==> src/rtl/mux_nch_rr_reg_if.sv <==
// Handshake bundle for the N-channel registered mux: producer lanes in,
// single consumer out.
interface mux_nch_rr_reg_if #(
    parameter int unsigned NCH = 4,
    parameter int unsigned W   = 8
);
    localparam int unsigned SW = $clog2(NCH);

    logic [NCH*W-1:0] in_data;
    logic [NCH-1:0]   in_valid;
    logic [NCH-1:0]   in_ready;
    logic [SW-1:0]    sel;
    logic             mode;
    logic [W-1:0]     out_data;
    logic [SW-1:0]    out_ch;
    logic             out_valid;
    logic             out_ready;

    // Environment side: drives producer lanes, select/mode and consumer ready.
    modport master (
        output in_data, in_valid, sel, mode, out_ready,
        input  in_ready, out_data, out_ch, out_valid
    );

    // Mux side.
    modport slave (
        input  in_data, in_valid, sel, mode, out_ready,
        output in_ready, out_data, out_ch, out_valid
    );
endinterface

==> src/rtl/mux_nch_rr_reg.sv <==
// N-channel W-bit mux with explicit-select or round-robin grant and a single
// registered output stage running at one word per cycle.
module mux_nch_rr_reg #(
    parameter int unsigned NCH = 4,
    parameter int unsigned W   = 8
) (
    input logic             clk,
    input logic             rst,
    mux_nch_rr_reg_if.slave bus
);
    localparam int unsigned SW = $clog2(NCH);

    logic [W-1:0]  out_data_q, out_data_d;
    logic [SW-1:0] out_ch_q, out_ch_d;
    logic          out_valid_q, out_valid_d;
    logic [SW-1:0] rr_ptr_q, rr_ptr_d;

    logic          can_load;
    logic          grant_valid;
    logic [SW-1:0] grant;
    logic          load_en;
    logic [W-1:0]  grant_data;
    logic          hi_valid, lo_valid;
    logic [SW-1:0] hi_ch, lo_ch;

    assign can_load = ~out_valid_q | bus.out_ready;

    // Round-robin: lowest valid channel above rr_ptr wins, else lowest at or
    // below it, which is the same as scanning rr_ptr+1.. with wrap.
    always_comb begin
        hi_valid = 1'b0;
        lo_valid = 1'b0;
        hi_ch    = '0;
        lo_ch    = '0;
        for (int i = int'(NCH) - 1; i >= 0; i--) begin
            if (bus.in_valid[i]) begin
                if (i > int'(rr_ptr_q)) begin
                    hi_valid = 1'b1;
                    hi_ch    = SW'(i);
                end else begin
                    lo_valid = 1'b1;
                    lo_ch    = SW'(i);
                end
            end
        end
    end

    always_comb begin
        grant_valid = 1'b0;
        grant       = '0;
        if (bus.mode) begin
            grant_valid = hi_valid | lo_valid;
            grant       = hi_valid ? hi_ch : lo_ch;
        end else begin
            // Out-of-range sel matches no channel and so never grants.
            for (int i = 0; i < int'(NCH); i++) begin
                if (int'(bus.sel) == i && bus.in_valid[i]) begin
                    grant_valid = 1'b1;
                    grant       = SW'(i);
                end
            end
        end
    end

    // Reset suppresses readiness so no producer sees a transfer that is discarded.
    assign load_en = can_load & grant_valid & ~rst;

    always_comb begin
        grant_data = '0;
        for (int i = 0; i < int'(NCH); i++) begin
            bus.in_ready[i] = load_en && (int'(grant) == i);
            if (int'(grant) == i) begin
                grant_data = bus.in_data[i*W +: W];
            end
        end
    end

    always_comb begin
        out_data_d  = out_data_q;
        out_ch_d    = out_ch_q;
        out_valid_d = out_valid_q;
        rr_ptr_d    = rr_ptr_q;
        if (load_en) begin
            out_data_d  = grant_data;
            out_ch_d    = grant;
            out_valid_d = 1'b1;
            rr_ptr_d    = grant;
        end else if (bus.out_ready) begin
            out_valid_d = 1'b0;
        end
    end

    always_ff @(posedge clk) begin
        if (rst) begin
            out_data_q  <= '0;
            out_ch_q    <= '0;
            out_valid_q <= 1'b0;
            rr_ptr_q    <= SW'(NCH - 1);
        end else begin
            out_data_q  <= out_data_d;
            out_ch_q    <= out_ch_d;
            out_valid_q <= out_valid_d;
            rr_ptr_q    <= rr_ptr_d;
        end
    end

    assign bus.out_data  = out_data_q;
    assign bus.out_ch    = out_ch_q;
    assign bus.out_valid = out_valid_q;
endmodule
==> src/flat_wrapper.sv <==
// flat-port wrapper written by rule: the top's interface ports become plain ports
module mux_nch_rr_reg_flat 
#(
    parameter int unsigned NCH = 4,
    parameter int unsigned W   = 8
)
  (clk, rst, bus_in_data, bus_in_valid, bus_sel, bus_mode, bus_out_ready, bus_in_ready, bus_out_data, bus_out_ch, bus_out_valid);
  mux_nch_rr_reg_if #(.NCH(NCH), .W(W)) bus_i ();
  input logic clk;
  input logic rst;
  input wire logic [$bits(bus_i.in_data)-1:0] bus_in_data;
  input wire logic [$bits(bus_i.in_valid)-1:0] bus_in_valid;
  input wire logic [$bits(bus_i.sel)-1:0] bus_sel;
  input wire logic [$bits(bus_i.mode)-1:0] bus_mode;
  input wire logic [$bits(bus_i.out_ready)-1:0] bus_out_ready;
  output wire logic [$bits(bus_i.in_ready)-1:0] bus_in_ready;
  output wire logic [$bits(bus_i.out_data)-1:0] bus_out_data;
  output wire logic [$bits(bus_i.out_ch)-1:0] bus_out_ch;
  output wire logic [$bits(bus_i.out_valid)-1:0] bus_out_valid;
  assign bus_i.in_data = bus_in_data;
  assign bus_i.in_valid = bus_in_valid;
  assign bus_i.sel = bus_sel;
  assign bus_i.mode = bus_mode;
  assign bus_i.out_ready = bus_out_ready;
  assign bus_in_ready = bus_i.in_ready;
  assign bus_out_data = bus_i.out_data;
  assign bus_out_ch = bus_i.out_ch;
  assign bus_out_valid = bus_i.out_valid;
  mux_nch_rr_reg #(.NCH(NCH), .W(W)) u_core (.clk(clk), .rst(rst), .bus(bus_i));
endmodule
==> config.mk <==
export PLATFORM = ihp-sg13g2
export DESIGN_NAME = mux_nch_rr_reg_flat
export DESIGN_NICKNAME = d
export VERILOG_FILES = /design/src/rtl/mux_nch_rr_reg_if.sv /design/src/rtl/mux_nch_rr_reg.sv /design/src/flat_wrapper.sv
export SDC_FILE = /design/constraint.sdc
export NUM_CORES = 1
export LEC_CHECK = 0
export ABC_AREA = 1
export BUFFER_PORTS_ARGS = -buffer_cell sg13g2_buf_2
export CAP_MARGIN = 0
export CELL_PAD_IN_SITES_DETAIL_PLACEMENT = 1
export CELL_PAD_IN_SITES_GLOBAL_PLACEMENT = 2
export CORE_AREA = 18 18 121 98
export DETAILED_ROUTE_END_ITERATION = 8
export DIE_AREA = 0 0 139 116
export PLACE_DENSITY_LB_ADDON = 0.15
export SLEW_MARGIN = 25
export SYNTH_ARGS = -nofsm -noshare
export SYNTH_HDL_FRONTEND = slang
export SYNTH_SLANG_ARGS = --single-unit
==> constraint.sdc <==
create_clock -name clk -period 1.3 [get_ports clk]
set_clock_uncertainty 0.05 [all_clocks]
set_input_delay 0.26 -clock clk [delete_from_list [all_inputs] [get_ports clk]]
set_output_delay 0.26 -clock clk [all_outputs]
set_load 0.005 [all_outputs]
==> ihp-sg13g2_excerpts/config.mk <==
# Some lines of ihp-sg13g2/config.mk
# A value set with ?= is a default, which the design's own settings replace.
export DONT_USE_CELLS += \
sg13g2_lgcp_1 \
sg13g2_sighold \
sg13g2_slgcp_1 \
sg13g2_dfrbp_2
export IO_PLACER_V ?= Metal2
export IO_PLACER_H ?= Metal3
export CORE_MARGIN ?= 17.5
export PLACE_DENSITY ?= 0.65
export MIN_ROUTING_LAYER    ?= Metal2
export MAX_ROUTING_LAYER    ?= Metal5
==> ihp-sg13g2_excerpts/tech.lef <==
# Some lines of ihp-sg13g2/lef/sg13g2_tech.lef
LAYER Metal2
  TYPE ROUTING ;
  DIRECTION VERTICAL ;
  PITCH 0.48 ;
  WIDTH 0.20 ;
END Metal2
LAYER Metal3
  TYPE ROUTING ;
  DIRECTION HORIZONTAL ;
  PITCH 0.42 ;
  WIDTH 0.20 ;
END Metal3
LAYER Metal4
  TYPE ROUTING ;
  DIRECTION VERTICAL ;
  PITCH 0.48 ;
  WIDTH 0.20 ;
END Metal4
LAYER Metal5
  TYPE ROUTING ;
  DIRECTION HORIZONTAL ;
  PITCH 0.42 ;
  WIDTH 0.20 ;
END Metal5
# Some lines of ihp-sg13g2/lef/sg13g2_stdcell.lef
SITE CoreSite
  CLASS CORE ;
  SIZE 0.48 BY 3.78 ;
END CoreSite
==> ihp-sg13g2_excerpts/setRC.tcl <==
# Some lines of ihp-sg13g2/setRC.tcl
# kohm/um and pF/um, for estimates until the routed wires are extracted.
set_layer_rc -layer Metal2 -resistance 2.53519E-03 -capacitance 1.69121E-04
set_layer_rc -layer Metal3 -resistance 1.54329E-03 -capacitance 1.82832E-04
set_layer_rc -layer Metal4 -resistance 6.31424E-04 -capacitance 1.66454E-04
set_layer_rc -layer Metal5 -resistance 6.84051E-04 -capacitance 8.57431E-05
set_wire_rc -signal -resistance 2.07259E-03 -capacitance 1.73072E-04
set_wire_rc -clock -resistance 2.48603E-03 -capacitance 1.44812E-04
==> ihp-sg13g2_excerpts/cells.lib <==
/* Excerpt of the cell library that the flow read, with its values unchanged. It holds, for a
   selection of cell families, the type with the most instances after synthesis. It also covers part
   of the worst setup path after synthesis. Some of that path's arcs have their delay table, with
   only the index points near the path's slews and loads. Other cells, attributes and tables are
   omitted. */
/* ihp-sg13g2/lib/sg13g2_stdcell_typ_1p20V_25C.lib */
library (sg13g2_stdcell_typ_1p20V_25C) {
  delay_model : table_lookup;
  capacitive_load_unit (1,pf);
  leakage_power_unit : "1pW";
  time_unit : "1ns";
  voltage_unit : "1V";
  nom_temperature : 25;
  nom_voltage : 1.2;
  operating_conditions (sg13g2_stdcell_typ_1p20V_25C) {
    process : 1;
    temperature : 25;
    voltage : 1.2;
  }
  lu_table_template (TIMING_DELAY_7x7ds1) {
    variable_1 : input_net_transition;
    variable_2 : total_output_net_capacitance;
  }
  cell (sg13g2_buf_4) {
    area : 14.5152;
    pin (X) {
      direction : "output";
      function : "A";
      timing () {
        related_pin : "A";
        timing_sense : positive_unate;
        timing_type : combinational;
        cell_rise (TIMING_DELAY_7x7ds1) {
          index_1 ("0.0186, 0.0966");
          index_2 ("0.001, 0.0936");
          values ( \
            "0.0708627, 0.146472", \
            "0.112562, 0.189354" \
          );
        }
      }
    }
    pin (A) {
      direction : "input";
      capacitance : 0.00370215;
      rise_capacitance : 0.0038592;
      fall_capacitance : 0.00354511;
    }
  }
  cell (sg13g2_dfrbpq_1) {
    area : 48.9888;
    cell_leakage_power : 510.516;
    pin (Q) {
      direction : "output";
      function : "IQ";
    }
    pin (CLK) {
      direction : "input";
      capacitance : 0.00276968;
      rise_capacitance : 0.00296935;
      fall_capacitance : 0.00253673;
    }
    pin (D) {
      direction : "input";
      capacitance : 0.00141962;
      rise_capacitance : 0.00140953;
      fall_capacitance : 0.00142972;
    }
    pin (RESET_B) {
      direction : "input";
      capacitance : 0.00508666;
      rise_capacitance : 0.00509659;
      fall_capacitance : 0.00507838;
    }
    ff (IQ,IQN) {
      clear : "RESET_B'";
      clocked_on : "CLK";
      next_state : "D";
    }
  }
  cell (sg13g2_inv_1) {
    area : 5.4432;
    cell_leakage_power : 63.0032;
    pin (Y) {
      direction : "output";
      function : "!(A)";
    }
    pin (A) {
      direction : "input";
      capacitance : 0.00286745;
      rise_capacitance : 0.0029192;
      fall_capacitance : 0.00281571;
    }
  }
  cell (sg13g2_inv_2) {
    area : 7.2576;
    pin (Y) {
      direction : "output";
      function : "!(A)";
      timing () {
        related_pin : "A";
        timing_sense : negative_unate;
        timing_type : combinational;
        cell_rise (TIMING_DELAY_7x7ds1) {
          index_1 ("0.0186, 0.0966");
          index_2 ("0.001, 0.0468, 0.078");
          values ( \
            "0.0178818, 0.0843021, 0.127549", \
            "0.0336635, 0.126716, 0.171697" \
          );
        }
      }
    }
    pin (A) {
      direction : "input";
      capacitance : 0.00567488;
      rise_capacitance : 0.0057764;
      fall_capacitance : 0.00557335;
    }
  }
  cell (sg13g2_nand3_1) {
    area : 9.072;
    cell_leakage_power : 87.1848;
    pin (Y) {
      direction : "output";
      function : "!(A*B*C)";
      timing () {
        related_pin : "B";
        timing_sense : negative_unate;
        timing_type : combinational;
        cell_rise (TIMING_DELAY_7x7ds1) {
          index_1 ("0.0186, 0.0966");
          index_2 ("0.001, 0.0234, 0.039");
          values ( \
            "0.0295372, 0.0930953, 0.136422", \
            "0.057047, 0.136423, 0.18092" \
          );
        }
      }
    }
    pin (A) {
      direction : "input";
      capacitance : 0.00287977;
      rise_capacitance : 0.00291574;
      fall_capacitance : 0.0028438;
    }
    pin (B) {
      direction : "input";
      capacitance : 0.00300949;
      rise_capacitance : 0.00311491;
      fall_capacitance : 0.00290407;
    }
    pin (C) {
      direction : "input";
      capacitance : 0.00297917;
      rise_capacitance : 0.00310025;
      fall_capacitance : 0.00285809;
    }
  }
  cell (sg13g2_nor2_1) {
    area : 7.2576;
    pin (Y) {
      direction : "output";
      function : "!(A+B)";
      timing () {
        related_pin : "B";
        timing_sense : negative_unate;
        timing_type : combinational;
        cell_rise (TIMING_DELAY_7x7ds1) {
          index_1 ("0.0186, 0.0966, 0.174");
          index_2 ("0.001, 0.0234");
          values ( \
            "0.0354437, 0.167884", \
            "0.0583183, 0.203188", \
            "0.0706742, 0.236449" \
          );
        }
      }
    }
    pin (A) {
      direction : "input";
      capacitance : 0.00304068;
      rise_capacitance : 0.00301218;
      fall_capacitance : 0.00306918;
    }
    pin (B) {
      direction : "input";
      capacitance : 0.00291906;
      rise_capacitance : 0.00299277;
      fall_capacitance : 0.00284534;
    }
  }
  cell (sg13g2_nor3_2) {
    area : 16.3296;
    cell_leakage_power : 185.71;
    pin (Y) {
      direction : "output";
      function : "!(A+B+C)";
    }
    pin (A) {
      direction : "input";
      capacitance : 0.00575969;
      rise_capacitance : 0.00569391;
      fall_capacitance : 0.00582547;
    }
    pin (B) {
      direction : "input";
      capacitance : 0.0057518;
      rise_capacitance : 0.00575015;
      fall_capacitance : 0.00575344;
    }
    pin (C) {
      direction : "input";
      capacitance : 0.00557185;
      rise_capacitance : 0.00574315;
      fall_capacitance : 0.00540054;
    }
  }
  cell (sg13g2_o21ai_1) {
    area : 9.072;
    pin (Y) {
      direction : "output";
      function : "!((A1+A2)*B1)";
      timing () {
        related_pin : "A2";
        timing_sense : negative_unate;
        timing_type : combinational;
        cell_fall (TIMING_DELAY_7x7ds1) {
          index_1 ("0.0186, 0.0966");
          index_2 ("0.001, 0.0234");
          values ( \
            "0.0393224, 0.133673", \
            "0.0625656, 0.168741" \
          );
        }
      }
    }
    pin (A1) {
      direction : "input";
      capacitance : 0.00337155;
      rise_capacitance : 0.00346418;
      fall_capacitance : 0.00327892;
    }
    pin (A2) {
      direction : "input";
      capacitance : 0.0033406;
      rise_capacitance : 0.00352754;
      fall_capacitance : 0.00315366;
    }
    pin (B1) {
      direction : "input";
      capacitance : 0.00320963;
      rise_capacitance : 0.00329962;
      fall_capacitance : 0.00311964;
    }
  }
}
=== After elaboration in Yosys (flattened, before gate mapping) ===
Index checks and enable logic that the tools add are counted.

* Register bits after elaboration: 13
* Bits of input ports: 42
* Output and inout bits: 15
* Word-level logic and storage cells: 72

* $lt $le $gt $ge: 3
* Eq/ne operators: 6
* Multiplexer cells: 42
* Bitwise logic cells: 6
* Reductions and logical operators: 11

{| class="wikitable"
|+ Operators with widths
! kind !! number
|-
| 2-bit two-way mux || 17
|-
| 8-bit two-way mux || 4
|-
| 1-bit two-way mux || 21
|-
| 2-bit == test (second input constant) || 4
|-
| 1-bit logical AND || 8
|-
| 2-bit by 1-bit == test with 1-bit output (second input constant) || 2
|-
| 2-bit greater-than comparator (first input constant) || 2
|-
| 2-bit zero test || 2
|-
| 1-bit AND || 2
|-
| 1-bit by 2-bit greater-than comparator with 1-bit output (first input constant) || 1
|-
| 1-bit NOT || 2
|-
| 1-bit OR || 2
|-
| 2-bit nonzero test || 1
|}

=== Logic depth before layout (Yosys ltp) ===
* Depth after elaboration: 15
* Depth in mapped cells: 14
* Gate-level depth less buffers: 13

=== Worst setup path before layout ===
Ideal clock, no wire load.

* Path type: input to output
* Start point: input port bus_in_valid[3]
* End point: output port bus_in_ready[1]
* Arrival time: 966 ps
* Required time: 990 ps
* Path slack: 24 ps
* Cell stages on the path: 10
* Path through: nand3_1 nand3_1 buf_4 o21ai_1 nand2_1 nand3b_1 buf_4 inv_2 nand2b_1 nor2_1

* Longest elaborated chain between the ends: 11

{| class="wikitable"
|+ RTL lines
! item !! RTL line !! source
|-
| start: declaration || flat_wrapper.sv:12 || <nowiki>input wire logic [$bits(bus_i.in_valid)-1:0] bus_in_valid;</nowiki>
|-
| 1-bit two-way mux || mux_nch_rr_reg.sv:36 || <nowiki>if (bus.in_valid[i]) begin</nowiki>
|-
| 1-bit two-way mux || mux_nch_rr_reg.sv:37 || <nowiki>if (i > int'(rr_ptr_q)) begin</nowiki>
|-
| 1-bit two-way mux || mux_nch_rr_reg.sv:36 ||
|-
| 1-bit two-way mux || mux_nch_rr_reg.sv:37 ||
|-
| 1-bit two-way mux (2 in series) || mux_nch_rr_reg.sv:36 ||
|-
| 1-bit OR || mux_nch_rr_reg.sv:52 || <nowiki>grant_valid = hi_valid | lo_valid;</nowiki>
|-
| 1-bit two-way mux || mux_nch_rr_reg.sv:51 || <nowiki>if (bus.mode) begin</nowiki>
|-
| 1-bit AND (2 in series) || mux_nch_rr_reg.sv:66 || <nowiki>assign load_en = can_load & grant_valid & ~rst;</nowiki>
|-
| 1-bit logical AND (*) || mux_nch_rr_reg.sv:71 || <nowiki>bus.in_ready[i] = load_en && (int'(grant) == i);</nowiki>
|-
| end: declaration || flat_wrapper.sv:16 || <nowiki>output wire logic [$bits(bus_i.in_ready)-1:0] bus_in_ready;</nowiki>
|}

Every way passes the cells marked *; elsewhere a longest branch is shown, timed or not.

=== Final worst setup path ===
* Start point: register u_core.rr_ptr_q[1]
* End point: output port bus_in_ready[0]

* Longest elaborated chain between the ends: 13

{| class="wikitable"
|+ RTL lines
! item !! RTL line !! source
|-
| start: declaration || mux_nch_rr_reg.sv:16 || <nowiki>logic [SW-1:0] rr_ptr_q, rr_ptr_d;</nowiki>
|-
| start signal: assignment || mux_nch_rr_reg.sv:98 || <nowiki>rr_ptr_q <= SW'(NCH - 1);</nowiki>
|-
| start signal: assignment || mux_nch_rr_reg.sv:103 || <nowiki>rr_ptr_q <= rr_ptr_d;</nowiki>
|-
| 2-bit greater-than comparator || mux_nch_rr_reg.sv:37 ||
|-
| 1-bit two-way mux || mux_nch_rr_reg.sv:37 ||
|-
| 1-bit two-way mux || mux_nch_rr_reg.sv:36 ||
|-
| 1-bit two-way mux || mux_nch_rr_reg.sv:37 ||
|-
| 1-bit two-way mux || mux_nch_rr_reg.sv:36 ||
|-
| 1-bit two-way mux || mux_nch_rr_reg.sv:37 ||
|-
| 1-bit two-way mux (2 in series) || mux_nch_rr_reg.sv:36 ||
|-
| 1-bit OR || mux_nch_rr_reg.sv:52 ||
|-
| 1-bit two-way mux || mux_nch_rr_reg.sv:51 ||
|-
| 1-bit AND (2 in series) || mux_nch_rr_reg.sv:66 ||
|-
| 1-bit logical AND (*) || mux_nch_rr_reg.sv:71 ||
|}

Marks and branches as above.

=== Cells and area after synthesis, for the excerpt's cell types ===
{| class="wikitable"
|+ Instances and area
! cell !! number !! total area (µm²)
|-
| nand3_1 || 21 || 190.5
|-
| inv_1 || 16 || 87.1
|-
| dfrbpq_1 || 13 || 636.9
|-
| nor3_2 || 9 || 147.0
|-
| nor2_1 || 5 || 36.3
|-
| buf_4 || 4 || 58.1
|-
| o21ai_1 || 4 || 36.3
|-
| inv_2 || 2 || 14.5
|-
| other types (15) || 91 || 1,017.9
|-
| all cells || 165 || 2,224.5
|}

=== Slew, load and delay along the worst setup path after synthesis ===
Ideal clock, no wire load.

* Path type: input to output
* Input arrival: 0.2600 ns

{| class="wikitable"
|+ Arcs
! cell !! timing arc !! transitions !! slew at the input (ns) !! load capacitance (pF) !! arc delay (ns)
|-
| nand3_1 || C to Y || rise to fall || 0.0000 || 0.0058 || 0.0795
|-
| nand3_1 || B to Y || fall to rise || 0.0703 || 0.0039 || 0.0572
|-
| buf_4 || A to X || rise to rise || 0.0427 || 0.0309 || 0.1083
|-
| o21ai_1 || A2 to Y || rise to fall || 0.0483 || 0.0028 || 0.0563
|-
| nand2_1 || A to Y || fall to rise || 0.0387 || 0.0031 || 0.0346
|-
| nand3b_1 || B to Y || rise to fall || 0.0323 || 0.0036 || 0.0762
|-
| buf_4 || A to X || fall to fall || 0.0583 || 0.0338 || 0.1044
|-
| inv_2 || A to Y || fall to rise || 0.0413 || 0.0114 || 0.0392
|-
| nand2b_1 || B to Y || rise to fall || 0.0344 || 0.0088 || 0.0762
|-
| nor2_1 || B to Y || fall to rise || 0.0652 || 0.0050 || 0.0741
|}

* Arrival time: 0.9660 ns
* Required time: 0.9900 ns
* Path slack: 0.0240 ns

==> results.toml <==
[pwr]
intPower_mw = 0.926
ir_worst_vdd_uv = 4610
sequentialPowerShare_pct = 47.6
clockPowerShare_pct = 14.1
switching_share_pct = 27.3
leakage_nw = 275
switchingPower_mw = 0.347
p_per_area_nw_per_um2 = 402
power_frac_comb_pct = 38.2
fin_total_pwr_mw = 1.27

[drt]
wl_per_cell_um = 24.3
drc = 0
drtAntennaViolNets = 0
vias_per_cell = 5.19
dr.pass1.iters = 4
routed_wl_mm = 6.61
first_iter_violations = 65
vias = 1411

[clock_tree]
cts_made_buffers = 3
cts_max_level = 1
hold_buffers = 0
cts_tree = "done"
clock_sinks = 13
cts_root_buf = "buf_4"
cts.clk_slew.worst_paths_ns = 0.05
cts_buffer_depth = 2
clk_latency_ns = 0.18

[timing]
finalSetupTns_ns = -0.800
drv_slew = 0
fin_crit_ns = 1.44
slew_headroom_pct = 91.0
grt_setup_unrepaired = "true"
tightest_slew_ns = 0.226
layout_setup_ws_ns = -0.144
fanout_violations = 0
fmax_ghz = 0.693
finalCritPeriodShare_pct = 111
final_hold_viol_count = 0
setup_violations = 12

[layout]
diodes = 0
areaGrowthSynthToFinish_pct = 42.6
fin_cells = 272
layout-drive-gt1-share_pct = 46.0
filler_cell_count = 615
num-nets-final = 315

[placed_design]
placed_cells = 258
gp_congestion = 0.509
port_buffers = 56
dpl.hpwl_mm = 5.54

[setup_path]
critPathLaunch = "u_core.rr_ptr_q[1]"
startpoint_type = "register"
rrSetupSlack_ns = -0.06
critPathArrivalTime_ns = 1.13
worstPathMaxFanout = 6
crit_path_end_kind = "output port"
r2r-start = "u_core.rr_ptr_q[0]"
crit_required_ns = 0.99
crit_type = "register to output port"

[die]
start_util_pct = 28.6
die_height_um = 116
nWellTaps = 0
io_pins = 57
row_count = 20
die_x_um = 139
die-area_um2 = 16100
core_um2 = 7770

[flow_run]
maxCapViolations = 0

[hold_path]
hold_class = "input pin to register"
worstHoldStart = "rst"

[synth]
yosysUniqueCellTypes = 23
yosysSeqAreaShare_pct = 28.6
avgSynthCellArea_um2 = 13.5
ys_seq_elements = 13
syn-cell-area_um2 = 2220
syn_inst = 165
yosys_warnings = 1

[global_routing]
grt_pass1_wl_mm = 10.3
grt_max_degree = 9
grt_use_total_pct = 5.61
antenna_found_initial = 0
grt_pass1_vias = 1550
overflow = 0

[status]
status = "finished, violations left"
violations = "setup timing"
## through the flow
step | worst slack (ns) | instance area (µm²) | util (%) | hold WS (ns)
floorplan | 0.0240 | 2310 | - | 0.239
finish | -0.144 | 3170 | 40.8 | 0.207
global route | -0.248 | 3170 | 40.8 | 0.207
CTS | -0.133 | 3070 | 39.5 | 0.206
global placement | -0.0941 | 2960 | 38.1 | 0.243
detailed placement | -0.137 | 2960 | 38.1 | 0.257
## final cells by class
cell class              count  area [µm²]  area share [%]
tie cells                  13        94.3            2.97
inverters                  18         102            3.20
clock inverters             1        5.44           0.172
flip-flops and latches     13         640            20.2
clock buffers               3        43.5            1.37
multi-input cells         122        1280            40.4
repair buffers            102        1000            31.6
## cell usage in the layout, fill, tap and decap left out, drive strengths merged
cell type  netlist  routed
nor2b           11      11
inv             18      19
and2             1       1
a21oi           12      12
nand2           38      38
nor3             9       9
o21ai            4       4
nand4           17      17
nand2b           2       2
nor2             5       5
tiehi            1      13
buf             11     105
nand3b           1       1
dfrbpq          13      13
nand3           21      21
and3             1       1
## Yosys cell counts
library cell | number | area, µm²
nand3b_1 | 1 | 12.7
a21oi_1 | 4 | 36.3
tiehi | 1 | 7.26
nor2b_2 | 6 | 76.2
inv_1 | 16 | 87.1
nor2b_1 | 5 | 45.4
buf_16 | 1 | 45.4
nor3_2 | 9 | 147
buf_4 | 4 | 58.1
a21oi_2 | 8 | 116
nand4_1 | 17 | 185
nor2_1 | 5 | 36.3
nand2_1 | 20 | 145
buf_2 | 2 | 18.1
and3_1 | 1 | 12.7
inv_2 | 2 | 14.5
dfrbpq_1 | 13 | 637
buf_8 | 4 | 94.3
nand2b_1 | 2 | 18.1
nand2_2 | 18 | 196
nand3_1 | 21 | 191
o21ai_1 | 4 | 36.3
and2_1 | 1 | 9.07
## state kept, by name (all words and copies together), names as in the netlist
name                  cells
u_core.rr_ptr_q           2
u_core.bus.out_valid      1
u_core.bus.out_ch         2
u_core.bus.out_data       8
## worst max-delay path: stages, from the launching register on
cell and delay, ns:
dfrbpq_2 0.21, buf_2 0.08, buf_2 0.08, nand2_2 0.03, o21ai_1 0.05, nand2_1 0.06, nand2_2 0.07, a21oi_2 0.15
and3_1 0.16, buf_2 0.08
## per-layer routing
layer / vias up / GRT usage [%] / wire length, µm
Metal5: - / 0 / 0
Metal1: 767 / - / -
Metal4: 0 / 0 / 31
Metal3: 10 / 8.46 / 2730
Metal2: 634 / 14.8 / 3850
## power groups by stage
| stage | Clock [mW] | Sequential [mW] | Combinational [mW] |
|---|---|---|---|
| CTS | 0.191 | 0.608 | 0.449 |
| global placement | 0 | 0.612 | 0.418 |
| detailed placement | 0 | 0.613 | 0.428 |
| global route | 0.208 | 0.610 | 0.538 |
| finish | 0.180 | 0.607 | 0.487 |
| floorplan | 0 | 0.610 | 0.275 |
## cells by family after synthesis
group                  count (synthesis)  synth area share, %
AO/OA/AOI/OAI                         16                 8.48
buffers and inverters                 29                 14.3
flip-flops                            13                 28.6
other                                  1                0.326
AND/OR/NAND/NOR                      106                 48.3
## repair_timing
action,in CTS,in global routing
endpoints found under the setup margin,9,12
hold endpoints to repair,0,0
setup buffers,6,7
resized for setup,8,11
pin swaps,4,5
## final timing paths
kind                                               end  depth (start not counted)
worst max register to register  u_core.bus.out_data[2]                         14
worst min-delay path              u_core.bus.out_ch[0]                          2
worst min register to register    u_core.bus.out_ch[0]                          2
worst max-delay path                   bus_in_ready[0]                          9
Note: power is estimated with default switching activity, not from simulation.
